**src/rtl/ac97_receiver.sv**
```systemverilog
// AC'97 serial input decoder: aligns to the frame sync, captures the tag,
// the codec status register pair (slots 1/2) and the left/right PCM pair
// (slots 3/4), and forwards PCM samples to a FIFO with overflow accounting.
module ac97_receiver #(
  parameter int OVF_W = 8
) (
  input  logic             bit_clk,
  input  logic             system_reset,
  input  logic             sync,
  input  logic             sdata_in,
  output logic [39:0]      sample_fifo_din,
  output logic             sample_fifo_wr_en,
  input  logic             sample_fifo_full,
  output logic [6:0]       status_addr,
  output logic [15:0]      status_data,
  output logic             status_valid,
  output logic             codec_ready,
  output logic             locked,
  output logic             frame_error,
  output logic [OVF_W-1:0] overflow_count
);

  typedef enum logic [1:0] {HUNT, TAG, SLOTS} state_t;

  localparam logic [OVF_W-1:0] OVF_MAX = '1;

  state_t           state_q, state_d;
  logic [7:0]       bit_cnt_q, bit_cnt_d;
  logic             sync_prev_q, sync_prev_d;
  logic [38:0]      shift_q, shift_d;
  logic [3:0]       slot_valid_q, slot_valid_d;
  logic             codec_ready_q, codec_ready_d;
  logic             locked_q, locked_d;
  logic             frame_error_q, frame_error_d;
  logic             status_valid_q, status_valid_d;
  logic [6:0]       status_addr_q, status_addr_d;
  logic [15:0]      status_data_q, status_data_d;
  logic [39:0]      din_q, din_d;
  logic             wr_en_q, wr_en_d;
  logic [OVF_W-1:0] ovf_q, ovf_d;

  logic             sync_rise;
  logic [39:0]      shift_next;

  assign sync_rise  = sync & ~sync_prev_q;
  assign shift_next = {shift_q, sdata_in};

  // Next-state: frame alignment, bit sampling and slot extraction at fixed bit positions
  always_comb begin
    state_d        = state_q;
    bit_cnt_d      = bit_cnt_q;
    sync_prev_d    = sync;
    shift_d        = shift_q;
    slot_valid_d   = slot_valid_q;
    codec_ready_d  = codec_ready_q;
    locked_d       = locked_q;
    frame_error_d  = 1'b0;
    status_valid_d = 1'b0;
    status_addr_d  = status_addr_q;
    status_data_d  = status_data_q;
    din_d          = din_q;
    wr_en_d        = 1'b0;
    ovf_d          = ovf_q;
    case (state_q)
      HUNT: begin
        if (sync_rise) begin
          state_d   = TAG;
          bit_cnt_d = 8'd0;
        end
      end
      TAG, SLOTS: begin
        shift_d   = shift_next[38:0];
        bit_cnt_d = bit_cnt_q + 8'd1;
        if (sync_rise) begin
          state_d   = TAG;
          bit_cnt_d = 8'd0;
          if (bit_cnt_q == 8'd255) begin
            locked_d = 1'b1;
          end else begin
            frame_error_d = 1'b1;
            locked_d      = 1'b0;
          end
        end else if (state_q == TAG) begin
          if (bit_cnt_q == 8'd15) begin
            state_d       = SLOTS;
            codec_ready_d = shift_next[15];
            slot_valid_d  = shift_next[14:11];
          end
        end else begin
          if (bit_cnt_q == 8'd255) begin
            state_d  = HUNT;
            locked_d = 1'b0;
          end
          if (bit_cnt_q == 8'd55 && slot_valid_q[3] && slot_valid_q[2]) begin
            status_valid_d = 1'b1;
            status_addr_d  = shift_next[38:32];
            status_data_d  = shift_next[19:4];
          end
          if (bit_cnt_q == 8'd95 && slot_valid_q[1] && slot_valid_q[0]) begin
            din_d = shift_next;
            if (sample_fifo_full) begin
              if (ovf_q != OVF_MAX) ovf_d = ovf_q + OVF_W'(1);
            end else begin
              wr_en_d = 1'b1;
            end
          end
        end
      end
      default: state_d = HUNT;
    endcase
  end

  // State and registered outputs, cleared asynchronously by system_reset
  always_ff @(posedge bit_clk or posedge system_reset) begin
    if (system_reset) begin
      state_q        <= HUNT;
      bit_cnt_q      <= '0;
      sync_prev_q    <= 1'b0;
      shift_q        <= '0;
      slot_valid_q   <= '0;
      codec_ready_q  <= 1'b0;
      locked_q       <= 1'b0;
      frame_error_q  <= 1'b0;
      status_valid_q <= 1'b0;
      status_addr_q  <= '0;
      status_data_q  <= '0;
      din_q          <= '0;
      wr_en_q        <= 1'b0;
      ovf_q          <= '0;
    end else begin
      state_q        <= state_d;
      bit_cnt_q      <= bit_cnt_d;
      sync_prev_q    <= sync_prev_d;
      shift_q        <= shift_d;
      slot_valid_q   <= slot_valid_d;
      codec_ready_q  <= codec_ready_d;
      locked_q       <= locked_d;
      frame_error_q  <= frame_error_d;
      status_valid_q <= status_valid_d;
      status_addr_q  <= status_addr_d;
      status_data_q  <= status_data_d;
      din_q          <= din_d;
      wr_en_q        <= wr_en_d;
      ovf_q          <= ovf_d;
    end
  end

  assign sample_fifo_din   = din_q;
  assign sample_fifo_wr_en = wr_en_q;
  assign status_addr       = status_addr_q;
  assign status_data       = status_data_q;
  assign status_valid      = status_valid_q;
  assign codec_ready       = codec_ready_q;
  assign locked            = locked_q;
  assign frame_error       = frame_error_q;
  assign overflow_count    = ovf_q;

endmodule

```
**config.mk**
```make
export PLATFORM = asap7
export DESIGN_NAME = ac97_receiver
export DESIGN_NICKNAME = d
export VERILOG_FILES = /design/src/rtl/ac97_receiver.sv
export SDC_FILE = /design/constraint.sdc
export NUM_CORES = 1
export LEC_CHECK = 0
export ABC_AREA = 1
export BUFFER_PORTS_ARGS = -buffer_cell BUFx2_ASAP7_75t_R
export CAP_MARGIN = 20
export CORE_ASPECT_RATIO = 0.8
export CORE_MARGIN = 2
export CORE_UTILIZATION = 45
export CORNER = BC
export CTS_CLUSTER_DIAMETER = 40
export DETAILED_ROUTE_END_ITERATION = 16
export PLACE_DENSITY = 0.8
export SYNTH_ARGS = -nofsm -noshare
export SYNTH_HDL_FRONTEND = slang
export SYNTH_SLANG_ARGS = --single-unit
```
**constraint.sdc**
```tcl
# times in ps, capacitances in fF
create_clock -name bit_clk -period 339 [get_ports bit_clk]
set_clock_uncertainty 15 [all_clocks]
set_input_delay 84.75 -clock bit_clk [delete_from_list [all_inputs] [get_ports bit_clk]]
set_output_delay 84.75 -clock bit_clk [all_outputs]
set_load 2 [all_outputs]
```
**Word level (Yosys, flattened, before mapping)**

Index checks and enable logic that the tools add are counted.

- Add/sub/neg operators: 2
- Eq/ne operators: 11
- Mux-type cells: 25
- Reduce and logical (&&, ||, !) cells: 15
- Bitwise operators: 4

Operators with widths:

| cell | count |
|---|---|
| 8-bit by 1-bit adder with 8-bit output (second input constant) | 2 |
| 1-bit 2-to-1 mux | 16 |
| 8-bit 2-to-1 mux | 2 |
| 8-bit case mux with 2 select lines | 1 |
| 4-bit AND reduction | 3 |
| 2-bit 2-to-1 mux | 5 |
| 8-bit by 4-bit == test with 1-bit output (second input constant) | 1 |
| 8-bit by 6-bit == test with 1-bit output (second input constant) | 1 |
| 8-bit by 7-bit == test with 1-bit output (second input constant) | 1 |
| 8-bit == test (second input constant) | 1 |
| 4-bit != test (second input constant) | 2 |
| 8-bit != test (second input constant) | 1 |
| 3-bit AND reduction | 2 |
| 6-bit AND reduction | 1 |
| 1-bit logical AND | 4 |
| 2-bit != test (second input constant) | 2 |
| 2-bit case mux with 2 select lines | 1 |
| 2-bit nonzero test | 2 |
| 1-bit NOT | 3 |
| 2-bit by 1-bit == test with 1-bit output (second input constant) | 1 |
| 2-bit == test (second input constant) | 1 |
| 2-bit logical NOT | 1 |
| 2-bit AND reduction | 1 |
| 2-bit OR reduction | 1 |
| 1-bit bitwise AND | 1 |

- Register bits: 130
- Bits of input ports: 5
- Word-level logic and storage cells: 71
- Output and inout port bits: 76

**Longest topological paths before layout**

Gate-level depths: netlist of run 1.

- Depth in word-level cells: 7
- Mapped depth: 9

**Worst setup path after synthesis of run 1**

OpenSTA, ideal clock, no wires.

- Path kind: input port to flip-flop
- Start: in sync
- End: reg din_q[30] (netlist: sample_fifo_din[30])
- Required time: 309.2 ps
- Path slack: 108.9 ps
- Cell stages on the path: 8
- Data arrival time: 200.3 ps
- Buffers on the path: 1
- Setup time: 14.8 ps
- Cell sequence: NAND2x2 -> INVx2 -> NOR2x2 -> NAND2x2 -> NOR2x2 -> BUFx3 -> NOR2x1 -> AO21x1

- Word-level cells in the longest chain between the ends: 3

RTL lines:

| element | RTL line | RTL |
|---|---|---|
| start, declared | 9 | `input logic sync,` |
| 1-bit bitwise AND | 45 | `assign sync_rise = sync & ~sync_prev_q;` |
| 1-bit NOT (no line) | n/a |  |
| 4-bit AND reduction (no line) | n/a |  |
| end signal, assigned | 142 | `din_q <= din_d;` |
| end, declared | 38 | `logic [39:0] din_q, din_d;` |

No other way between the ends.
A chain may end at the register's enable or synchronous reset.

**Worst setup path after layout of run 1**

- Start: reg ovf_q[7] (netlist: overflow_count[7])
- End: out overflow_count[7]

RTL lines:

| element | RTL line | RTL |
|---|---|---|
| start, declared | 40 | `logic [OVF_W-1:0] ovf_q, ovf_d;` |
| start signal, assigned | 144 | `ovf_q <= ovf_d;` |
| end, declared | 20 | `output logic [OVF_W-1:0] overflow_count` |

No word-level cell between the ends.

==> impl_summary.md, run 1 <==
Worst setup path
The worst setup path startpoint is overflow_count[7]. The start of the worst register-to-register path is bit_cnt_q[5]. The critical path contains buffers and inverters numbering 2 combined. In this run the worst path has a maximum fanout of 3. The required time at the worst-slack endpoint is roughly 240 ps. The endpoint arrival time on the critical path is approximately 160 ps. The slowest stage of the critical path is the DFFASRHQNx1_ASAP7_75t_R cell. The family with the most delay on the worst path is flip-flops. The count of cell instances traversed by the critical path is 2. STA classifies the critical path endpoint as a primary output. The number of cells traversed by the worst register-to-register path is 7. The signal on the critical path passes through INVx1 > BUFx2. STA classifies the critical path startpoint as a flop. Setup slack on the worst reg-to-reg path comes out at 87 ps. The end of the worst register-to-register path is sample_fifo_din[28]. The most critical setup path has its endpoint at overflow_count[7]. The delay of the slowest cell on the worst path is 57 ps. The category of the critical setup timing path is flop to primary output.

STA
The slew at the pin closest to its max-slew limit is roughly 160 ps. The hold violation total from the final report came to 0. Headroom to the max-slew limit came out at 49.7%. Setup repair after global routing left no endpoint under its margin. Setup violations remaining at the end of the flow were counted as 0.

Counting I/O delays and the setup requirement, the final critical path takes 257 ps. The final count of pins violating max slew is 0. For the final routed database, the setup TNS stands at 0 ps. The worst path uses 75.8% of the clock period. The top achievable clock speed is 3890 MHz.

Routing
In the routed layout, each cell is associated on average with a via count of 6.11. The final route contains 5912 vias. The first detailed-routing pass ran for 4 iterations. The number of DRC markers in iteration 0 is 220.

The count of nets left with antenna violations once routing finished came out at 0. The DRC violation count after routing is 0. The routed design has 1.73 mm of wire. Dividing the detail-routed wire length by the instance count gives 1.79 um.

Floorplan
The number of top-level design ports is 81. In this run the vertical extent of the chip is approximately 17 um. The total number of placement rows is 47. The die covers around 340 um2. The starting utilization of the core area is 45.9%. In this run the horizontal extent of the chip is 20.1 um. The core area is 204 um2.

Pwr
IR analysis of the VDD net gives a maximum drop of 5.29 mV. In this run the power density over the cells is 12500 nW/um2. The overall power is 0.00140 W. The static leakage power is between 50 and 60 nW.

Final layout
The net count of the finished layout is 865. The utilization after layout is 54.8%. The antenna diode count is 0. In the final layout, the share of cells above drive strength 1 is between 15 and 20%. The cell area after layout is 112 um2. Relative to the synthesized area, the layout overhead comes to 19.4%.

Synth
The top cell type by total area after synthesis is DFFASRHQNx1_ASAP7_75t_R. By area the synthesized netlist is led by DFFASRHQNx1_ASAP7_75t_R 53%, NOR2x1_ASAP7_75t_R 10%, AO21x1_ASAP7_75t_R 8.0%. In this run the cell area of the synthesized design comes to around 93 um2. The post-synthesis register bit count is 130.

Sequential elements use 52.8% of the synthesized area. A synthesized cell averages 0.144 um2. The netlist uses 26 different library cells. Of the post-synthesis cell area, the dominant cell type holds 52.8%. The count of yosys warnings during synthesis is 1. Synthesis produced 650 cells.

GRT
The overflow left after global routing is 0. Entering global routing, the biggest net connects 75 pins. The first-pass GRT wire length is 2.78 mm. The overall global routing resource usage is 6.30%. The via count of the first global-routing pass is 5298.

Flow run
The max capacitance violation total is 0.

Clock tree
The maximum level of the CTS H-tree is 4. The root buffer cell is BUFx4_ASAP7_75t_R. The post-CTS setup-driven buffer insertion count is 0.

The number of clock sinks is 130. The number of CTS-inserted buffers is 17. The latest clock arrival within the worst-skew pair is 64 ps. TritonCTS built the clock tree. The maximum buffer depth of the clock tree is 2. The number of hold buffers added after CTS was 0. The clock transition at the register clock pins on the worst setup and hold paths after CTS is around 11 ps. The number of cells upsized or downsized after cts is 0.

Place
The congestion estimate from routability-driven global placement came to 0.551. The count of buffers added on input and output ports is 80. The placed instances occupy a cell area of 106 um2. The HPWL after detailed placement is 1.25 mm.

Outcome
The run finished with clean final reports.

Hold path
The tightest min-delay check is of the input pin to flop type.
[synthesized netlist by cell type]
| cell type | instances |
|---|---|
| AND2x2_ASAP7_75t_R | 8 |
| AND3x1_ASAP7_75t_R | 3 |
| AND4x1_ASAP7_75t_R | 1 |
| AO21x1_ASAP7_75t_R | 85 |
| AO22x1_ASAP7_75t_R | 1 |
| AOI21x1_ASAP7_75t_R | 12 |
| BUFx2_ASAP7_75t_R | 16 |
| BUFx3_ASAP7_75t_R | 4 |
| BUFx6f_ASAP7_75t_R | 6 |
| DFFASRHQNx1_ASAP7_75t_R | 130 |
| INVx1_ASAP7_75t_R | 131 |
| INVx2_ASAP7_75t_R | 8 |
| NAND2x1_ASAP7_75t_R | 63 |
| NAND2x2_ASAP7_75t_R | 4 |
| NAND3x1_ASAP7_75t_R | 10 |
| NAND3x2_ASAP7_75t_R | 2 |
| NOR2x1_ASAP7_75t_R | 107 |
| NOR2x2_ASAP7_75t_R | 5 |
| NOR3x1_ASAP7_75t_R | 11 |
| NOR3x2_ASAP7_75t_R | 1 |
| OA21x2_ASAP7_75t_R | 3 |
| OAI21x1_ASAP7_75t_R | 31 |
| OAI22x1_ASAP7_75t_R | 2 |
| TIEHIx1_ASAP7_75t_R | 1 |
| XNOR2x2_ASAP7_75t_R | 1 |
| XOR2x2_ASAP7_75t_R | 4 |
[power by group]
group          leakage, nW  total (W)  internal (W)  switching (W)
combinational         37.9   0.000232     0.0000716       0.000160
clock                 4.84   0.000636      0.000398       0.000238
sequential            14.5   0.000527      0.000486      0.0000409
total                 57.2    0.00140      0.000956       0.000439
[metal layers]
layer / track usage, % / wire length, um / vias to the layer above
M7: 0 / 0 / -
M6: 0 / 0 / 0
M5: 1.55 / 34 / 0
M4: 2.74 / 184 / 52
M3: 11.1 / 782 / 325
M2: 15.6 / 732 / 3287
M1: - / - / 2248
[cells in the final DEF (no fill, tap or decap), drive strengths merged]
cell type  netlist  layout
NAND2           67      67
TIEHI            1     130
AND4             1       1
OAI22            2       2
INV            139     145
NOR3            12      12
NAND3           12      12
AOI21           12      12
OA21             3       3
NOR2           112     112
XNOR2            1       1
AND3             3       3
OAI21           31      31
DFFASRHQN      130     130
BUF             26     114
AND2             8       8
XOR2             4       4
AO22             1       1
AO21            85      85
[stage by stage]
stage / hold WS (ps) / cells / setup slack [ps]
6_report: 6.73 / 967 / 82.1
5_1_grt: 4.03 / 967 / 74.7
4_1_cts: 6.28 / 967 / 80.1
3_5_place_dp: 23.6 / 935 / 53.5
3_3_place_gp: 23.0 / 935 / 57.0
2_1_floorplan: 22.0 / 779 / 109
[cell families after synthesis]
kind of cell	Yosys count	synth area share [%]
and+or+nand+nor	215	23.0
DFF	130	52.8
AOI/OAI and AO/OA	134	14.1
buffers and inverters	165	9.20
other	1	0.0468
xor gates and xnor gates	5	0.859
[how the worst min path moves through the flow]
stage / start / endpoint / slack (ps) / depth (start not counted)
3_5_place_dp: codec_ready / codec_ready / 24 / 1
2_1_floorplan: codec_ready / codec_ready / 22 / 1
4_1_cts: sync / sync_prev_q / 6 / 1
6_report: sync / sync_prev_q / 7 / 1
5_1_grt: sync / sync_prev_q / 4 / 1
3_3_place_gp: codec_ready / codec_ready / 23 / 1
[worst register-to-register path: cells and delay by family, from the launching register on]
| kind | cells | stage delay (ps) |
|---|---|---|
| AND/OR/NAND/NOR | 4 | 96 |
| flip-flops | 1 | 64 |
| buffers and inverters | 2 | 47 |
| AO/OA/AOI/OAI | 1 | 13 |
[flip-flops by register name (all words and copies together) (netlist names), 2 cells and up]
register,count
bit_cnt_q,8
state_q,2
sample_fifo_din,40
status_addr,7
slot_valid_q,4
overflow_count,8
shift_q,39
status_data,16
[cell type report]
type / count / area, um2
Fill cell: 1068 / 92.0
Sequential cell: 130 / 49.3
Multi-Input combinational cell: 354 / 35.5
Timing Repair Buffer: 88 / 6.82
Inverter: 139 / 6.23
Tie cell: 130 / 5.69
Clock buffer: 26 / 4.81
Tap cell: 94 / 2.74
Clock inverter: 6 / 0.496
Note: power is estimated with default switching activity, not from simulation.
==> run 2, diff against run 1 <==
==> constraint.sdc (replaced) <==
# times in ps, capacitances in fF
create_clock -name bit_clk -period 219 [get_ports bit_clk]
set_clock_uncertainty 15 [all_clocks]
set_input_delay 54.75 -clock bit_clk [delete_from_list [all_inputs] [get_ports bit_clk]]
set_output_delay 54.75 -clock bit_clk [all_outputs]
set_load 2 [all_outputs]
==> run 2 against run 1 <==
Global-route usage is essentially flat. Combinational power grew 64%. Sequential share of layout area shrank 1.5 points. Critical path depth grew 5. First-iteration DRC count shrank 8.2%. Die area is the same. Critical path type is now flop to flop. Largest cell class unchanged.
==> impl_summary.md, run 2 (synthesis gave the netlist of run 1 again) <==
GRT
The overall global routing resource usage is 6.28%. The first global-routing pass estimated 2.77 mm of wire. The total overflow left after global routing is 0. Global routing consumed, on the M2 layer, 15.5% of the routing resources.

In the global route stage, M4 resource usage came out at ~2.6%. Entering global routing, the biggest net connects 48 pins. The via count of the first global-routing pass is 5416. In the global route stage, M3 resource usage came out at between 10% and 20%.

The busiest layer in global routing is M2.

Routing
In this run, the number of DRC markers left after iteration 0 of detailed routing was about 200. Dividing the detail-routed via count by the number of cells gives 5.96. The final layout contains routed wiring with a total length of 1.73 mm.

The via count is roughly 6000. The pre-antenna-repair detailed-routing pass consisted of 4 iterations. Once detail routing completed, the nets flagged for antenna violations numbered 0.

The DRC violation count after routing is 0. The average wire per standard cell is between 1.5 and 2 um.

Worst setup path
The endpoint arrival time on the critical path is 247 ps. The required time at the worst-slack endpoint is 251 ps. The delay of the slowest cell on the worst path is 53 ps. STA classifies the critical path endpoint as a flop. The slowest stage of the critical path belongs to the cell DFFASRHQNx1_ASAP7_75t_R. The category of the critical setup timing path is flop to flop. Walking the worst path, the cells encountered are NAND2x2 > NOR2x2 > BUFx3 > NAND3x2 > BUFx6f > OAI21x1 > NAND2x1. The peak fanout along the critical path is 23.

The worst setup path is launched from a flop.

Clock tree
TritonCTS built the clock tree. The clock passes through at most 2 buffers. The maximum level of the CTS H-tree is 4. The clock transition at the register clock pins on the worst setup and hold paths after CTS is between 10 and 15 ps. The number of CTS-inserted buffers is 17. The number of clock sinks is 130. Clock latency on the worst-skew pair, taken at its later pin, is 62 ps. In this run the clock root is driven by a BUFx4_ASAP7_75t_R.

Final layout
The cell area after layout is between 100 and 150 um2. The final-layout fill cell count is 1039. The final layout contains 905 nets. The area of the multi-input gates is 35.6 um2.

In the final layout, flip-flops and latches occupy 49.3 um2. In the layout the commonest cells are 130 x DFFASRHQNx1_ASAP7_75t_R, 130 x TIEHIx1_ASAP7_75t_R, 128 x INVx1_ASAP7_75t_R. The signed area change from the synthesized netlist to the final layout is 23.7%. The register with the most flip-flops in the layout has 40 of them. Cells with a size suffix above 1 make up 21.9% of the layout. 0 antenna diodes ended up in the layout.

STA
The clock period could shrink to between 200 and 250 ps. In this run the tightest slew margin relative to its limit is a little under three quarters. The final count of pins violating max slew is 0.

After layout, the worst path uses 98.3% of the clock period. The top achievable clock speed is about 4600 MHz. The hold violation total from the final report came to 0. The slew at the pin closest to its max-slew limit is a little over 90 ps. Setup repair after global routing could not meet its margin everywhere. Hold is met by 1.62 ps.

Setup violations remaining at the end of the flow were counted as 0.

Pwr
IR analysis of the VDD net gives a maximum drop of 12.1 mV. The switching portion of total power is about 35%. Combinational logic is responsible for roughly 18% of the overall power. The power density normalized to cell area is 18200 nW/um2.

Summed over all cells, the static leakage comes to 61.9 nW. The part of the power in registers is between 30 and 40%. The analysis attributes to net switching a power of 0.000748 W.

The power share of the clock group is a little over two fifths. Cell internal power was estimated by the tool at 0.00136 W.

Place
Once placement finished, the instance area stood at 109 um2. The final weighted congestion of routability-driven global placement is between 0.5 and 0.6. After legalization and detailed placement, the total HPWL measured 1.31 mm. In this run the tool buffered the top-level ports with 80 buffer cells.

Outcome
The run finished with clean final reports.

Hold path
The path class of the lowest-slack min-delay path is input pin to asynchronous set/reset pin.

Floorplan
In this run the standard cell core region covers between 200 and 250 um2. The die area is 339 um2. 81 I/O pins were placed.

The total number of placement rows is 47. The width of the chip is 20.1 um. The initial utilization of the core area, before any placement, comes to 45.9%.

The die is between 15 and 20 um tall.

Flow run
The tool flagged a number of max-cap violations equal to 0.
-- run 2: final timing paths --
kind | from | endpoint | slack (ps) | cells past startpoint
setup reg to reg | state_q[0] | status_data[13] | 4 | 7
hold reg to reg | codec_ready | codec_ready | 24 | 1
min in group bit_clk | sample_fifo_full | overflow_count[0] | 4 | 4
max in group asynchronous | system_reset | sample_fifo_din[17] | 117 | 4
setup / recovery | state_q[0] | status_data[13] | 4 | 7
hold / removal | system_reset | sample_fifo_din[5] | 2 | 3
-- run 2: repair_timing --
item | 4_1_cts | 5_1_grt
gates resized for setup | 2 | 2
hold buffers | 4 | 0
hold endpoints to repair | 32 | 0
setup buffers | 3 | 7
setup endpoints to repair | 5 | 22
-- run 2: final cells by class --
| class | count | area share [%] |
|---|---|---|
| Inverter | 139 | 5.42 |
| Tie cell | 130 | 4.92 |
| Multi-Input combinational cell | 354 | 30.8 |
| Timing Repair Buffer | 128 | 9.20 |
| Sequential cell | 130 | 42.7 |
| Clock buffer | 17 | 2.92 |
| Clock inverter | 15 | 1.67 |
| Tap cell | 94 | 2.37 |
-- run 2: critical path, delay by kind of cell (launching register included) --
kind	cells	cell delay, ps
flip-flops	1	53
buffers and inverters	2	41
AND/OR/NAND/NOR	4	60
AO/OA/AOI/OAI	1	14
-- run 2: metrics by stage --
stage                     std cells  util, %  worst slack, ps  power [W]  setup TNS (ps)
after floorplan                 779        -             16.3    0.00115               0
after global placement          961     53.5             4.48    0.00120               0
after global routing           1007     56.7           -0.615    0.00217          -0.615
after detailed placement        961     53.5             2.50    0.00120               0
after CTS                      1000     56.4            0.521    0.00212               0
final                          1007     56.7             3.77    0.00211               0
-- run 2: power groups by stage --
stage	combinational (W)	clock [W]	sequential, W
2_1_floorplan	0.000321	0	0.000826
3_3_place_gp	0.000375	0	0.000827
3_5_place_dp	0.000378	0	0.000826
4_1_cts	0.000380	0.000926	0.000813
5_1_grt	0.000403	0.000953	0.000817
6_report	0.000380	0.000915	0.000813
-- run 2: layer usage --
layer,vias to the layer above,wire length [um]
M2,3316,726
M4,41,173
M7,-,0
M1,2328,-
M5,0,29
M6,0,0
M3,317,799
==> run 3, diff against run 2 <==
--- a/config.mk
+++ b/config.mk
@@ -15,6 +15,9 @@
 export CTS_CLUSTER_DIAMETER = 40
 export DETAILED_ROUTE_END_ITERATION = 16
 export PLACE_DENSITY = 0.8
+export RECOVER_POWER = 50
+export SETUP_SLACK_MARGIN = 30.0
+export SKIP_LAST_GASP = 1
 export SYNTH_ARGS = -nofsm -noshare
 export SYNTH_HDL_FRONTEND = slang
 export SYNTH_SLANG_ARGS = --single-unit
==> run 3 against run 2 <==
Critical path depth is the same. Routed wire length grew 34%. Sequential share of layout area shrank 7.7 points. Global-route usage grew 1.4 points. Fmax grew 1.2%. Critical path type unchanged. Critical endpoint is now sample_fifo_din[23]. Largest cell class unchanged. Highest routed layer unchanged.
==> impl_summary.md, run 3 (synthesis gave the netlist of run 1 again) <==
Clock tree
The cell sitting at the root of the clock tree is a BUFx4_ASAP7_75t_R. The number of CTS-inserted buffers is 17. The clock transition at the register clock pins on the worst setup and hold paths after CTS is 11 ps. The H-tree generated during clock tree synthesis spans 4 levels. The maximum buffer depth of the clock tree is 2. CTS saw 130 sinks. TritonCTS built the clock tree. The latest clock arrival within the worst-skew pair is 62 ps.

Final layout
The signed area change from the synthesized netlist to the final layout is 51.0%. In the final layout, the multi-input gates occupy 42.5 um2. 0 antenna diodes ended up in the layout. Leaving out fill and tap cells, the most frequent cell in the layout is BUFx3_ASAP7_75t_R.

The net count of the finished layout is between 1000 and 1500. Fill cells in the final layout number 869. In the layout the commonest cells are 208 x BUFx3_ASAP7_75t_R, 130 x DFFASRHQNx1_ASAP7_75t_R, 130 x TIEHIx1_ASAP7_75t_R.

The sequential cell area is 49.3 um2. The number of flip-flops in the largest register is 40. The fraction of final layout cells with drive strength greater than 1 is 43.0%.

Worst setup path
STA classifies the critical path endpoint as a flop. The required time at the worst-slack endpoint is between 200 and 300 ps. The endpoint arrival time on the critical path is ~240 ps.

In this run the worst path has a maximum fanout of 8. Across all register-to-register paths, the minimum setup slack is 6 ps. The largest individual stage delay along the critical path comes from the cell DFFASRHQNx1_ASAP7_75t_R. The number of buffers and inverters on the critical path is 1. The family with the most delay on the worst path is simple AND/OR/NAND/NOR gates.

The startpoint class of the critical path is a flop. The worst setup path is of the flop to flop kind. In this design, the stage delay of the slowest critical-path cell is 53 ps. Traced cell by cell, the critical path runs through NAND2x2 > NOR2x2 > NAND2x2 > NOR2x2 > BUFx24 > NOR2x1 > AO21x1.

Pwr
The internal power of the cells totals 0.00166 W. In this run the power density over the cells is 17600 nW/um2. The worst-case IR drop observed on VDD is 8.01 mV. The switching portion of total power is 33.2%.

The power share of the clock group is roughly two fifths. The part of the power in combinational logic is 25.4%. The design draws 0.00249 W. In this run, flip-flops and latches consume 33.8% of the power. For this design the total switching power over the nets is roughly 0.00083 W. Summed over all cells, the static leakage comes to roughly 96 nW.

STA
The smallest clock period supported by the final layout is computed as 213 ps. The final count of pins violating max slew is 0. The share of the clock period used by the worst path is 97.1%.

The slew at the pin closest to its max-slew limit is ~140 ps. The worst-case setup margin in the final layout is 6.35 ps. The hold violation total from the final report came to 0. Derived from the worst setup path, the maximum achievable clock frequency is 4700 MHz. Setup violations remaining at the end of the flow were counted as 0. Setup repair after global routing could not meet its margin everywhere. Headroom to the max-slew limit came out at 56.1%.

Outcome
The flow ran to the end, and the final reports show no timing, DRC or antenna violations.

Hold path
The tightest min-delay check is of the input pin to flop type.

Floorplan
The die area is 339 um2. The starting utilization of the core area is 45.9%. The die is 16.9 um tall. The width of the chip is 20.1 um. For this design the top-level I/O count stands at approximately 80.

The total area inside the core boundary comes to 204 um2. The total number of placement rows is 47.

Routing
Using the TritonRoute via totals, the vias-per-cell ratio works out to 6.27. The final layout contains routed wiring with a total length of 2.31 mm. For this run, design rule violations remaining after detail routing come to 0.

The detail route stage leaves a number of antenna-violating nets equal to 0. The detailed-routing iteration count for the pre-antenna-repair pass is 4. After detailed routing, the average wire length per cell comes to 2.00 um. In this run, the number of DRC markers left after iteration 0 of detailed routing was 95. Detailed routing inserted a total of 7228 vias.

Place
The number of port buffers is 80. The detailed-placement wirelength estimate is 1.24 mm. Prior to clock tree synthesis, the placed netlist has a worst setup slack of -2.21 ps. The final weighted congestion of routability-driven global placement is between 0.5 and 0.6.

GRT
After global routing the overflow that remains totals 0. In the global route stage, overall resource usage came out at 7.72%. The first global-routing pass estimated 3.38 mm of wire. The via count of the first global-routing pass is 6420.

Entering global routing, the biggest net connects 43 pins.

Flow run
The max capacitance violation total is 0.
run 3: cell types whose count changed in the layout (fill, tap and decap cells not counted), moves of 8 or more:
cell / previous run / this run
BUFx3_ASAP7_75t_R: 34 / 208
NOR2x2_ASAP7_75t_R: 5 / 68
NOR2x1_ASAP7_75t_R: 107 / 45
BUFx2_ASAP7_75t_R: 83 / 22
NAND2x1_ASAP7_75t_R: 63 / 37
NAND2x2_ASAP7_75t_R: 4 / 30
BUFx6f_ASAP7_75t_R: 11 / 26
INVx1_ASAP7_75t_R: 128 / 119
BUFx12f_ASAP7_75t_R: 0 / 8
INVx5_ASAP7_75t_R: 9 / 1
run 3: through the flow:
| step | hold WS (ps) | setup TNS [ps] | std cells | utilization (%) | cell area [um2] |
|---|---|---|---|---|---|
| after floorplan | 21.9 | 0 | 779 | - | 99.7 |
| after detailed placement | 23.1 | -9.81 | 953 | 53.8 | 109 |
| final | 3.79 | 0 | 1153 | 69.3 | 141 |
| after global routing | 1.29 | 0 | 1153 | 69.3 | 141 |
| after CTS | 0.328 | 0 | 1113 | 65.6 | 134 |
| after global placement | 23.5 | 0 | 953 | 53.8 | 109 |
run 3: routing by layer:
layer | global-route usage, % | wire length [um]
M7 | 0 | 0
M6 | 0 | 0
M4 | 2.59 | 262
M3 | 15.4 | 1200
M2 | 17.8 | 797
M5 | 1.86 | 53
run 3: tightest hold or removal path, cell delays in order:
cell                 delay [ps]
BUFx2_ASAP7_75t_R            14
NAND3x1_ASAP7_75t_R           8
NOR3x1_ASAP7_75t_R            7
NOR2x1_ASAP7_75t_R            8
run 3: area by class of cell:
cell class,instances,share of cell area [%]
well taps,94,1.94
multi-input cells,355,30.1
clock buffers,25,3.51
clock inverters,5,0.310
tie cells,130,4.03
inverters,139,4.62
repair buffers,275,20.5
flip-flops and latches,130,34.9
run 3: power by group through the flow:
stage	combinational (W)	sequential (W)	clock, W
final	0.000632	0.000842	0.00101
after global routing	0.000654	0.000844	0.00105
after CTS	0.000558	0.000829	0.00102
after detailed placement	0.000378	0.000827	0
after global placement	0.000375	0.000827	0
after floorplan	0.000323	0.000826	0
run 3: what timing repair did:
| action | in CTS | in global routing |
|---|---|---|
| gates cloned | 19 | 4 |
| endpoints found under the setup margin | 177 | 203 |
| hold buffers | 4 | 1 |
| pin swaps | 17 | 36 |
| endpoints found under the hold margin | 22 | 8 |
| setup buffers | 107 | 35 |
| gates resized for setup | 161 | 82 |
run 3: final timing paths:
kind                                        from             endpoint  cells after the start
worst max-delay path                  state_q[0]  sample_fifo_din[23]                      7
worst min-delay path            sample_fifo_full    overflow_count[0]                      4
worst max register to register        state_q[0]  sample_fifo_din[23]                      7
worst min register to register   slot_valid_q[2]      slot_valid_q[2]                      1
max in group asynchronous           system_reset  sample_fifo_din[37]                      5
min in group asynchronous           system_reset  sample_fifo_din[33]                      4
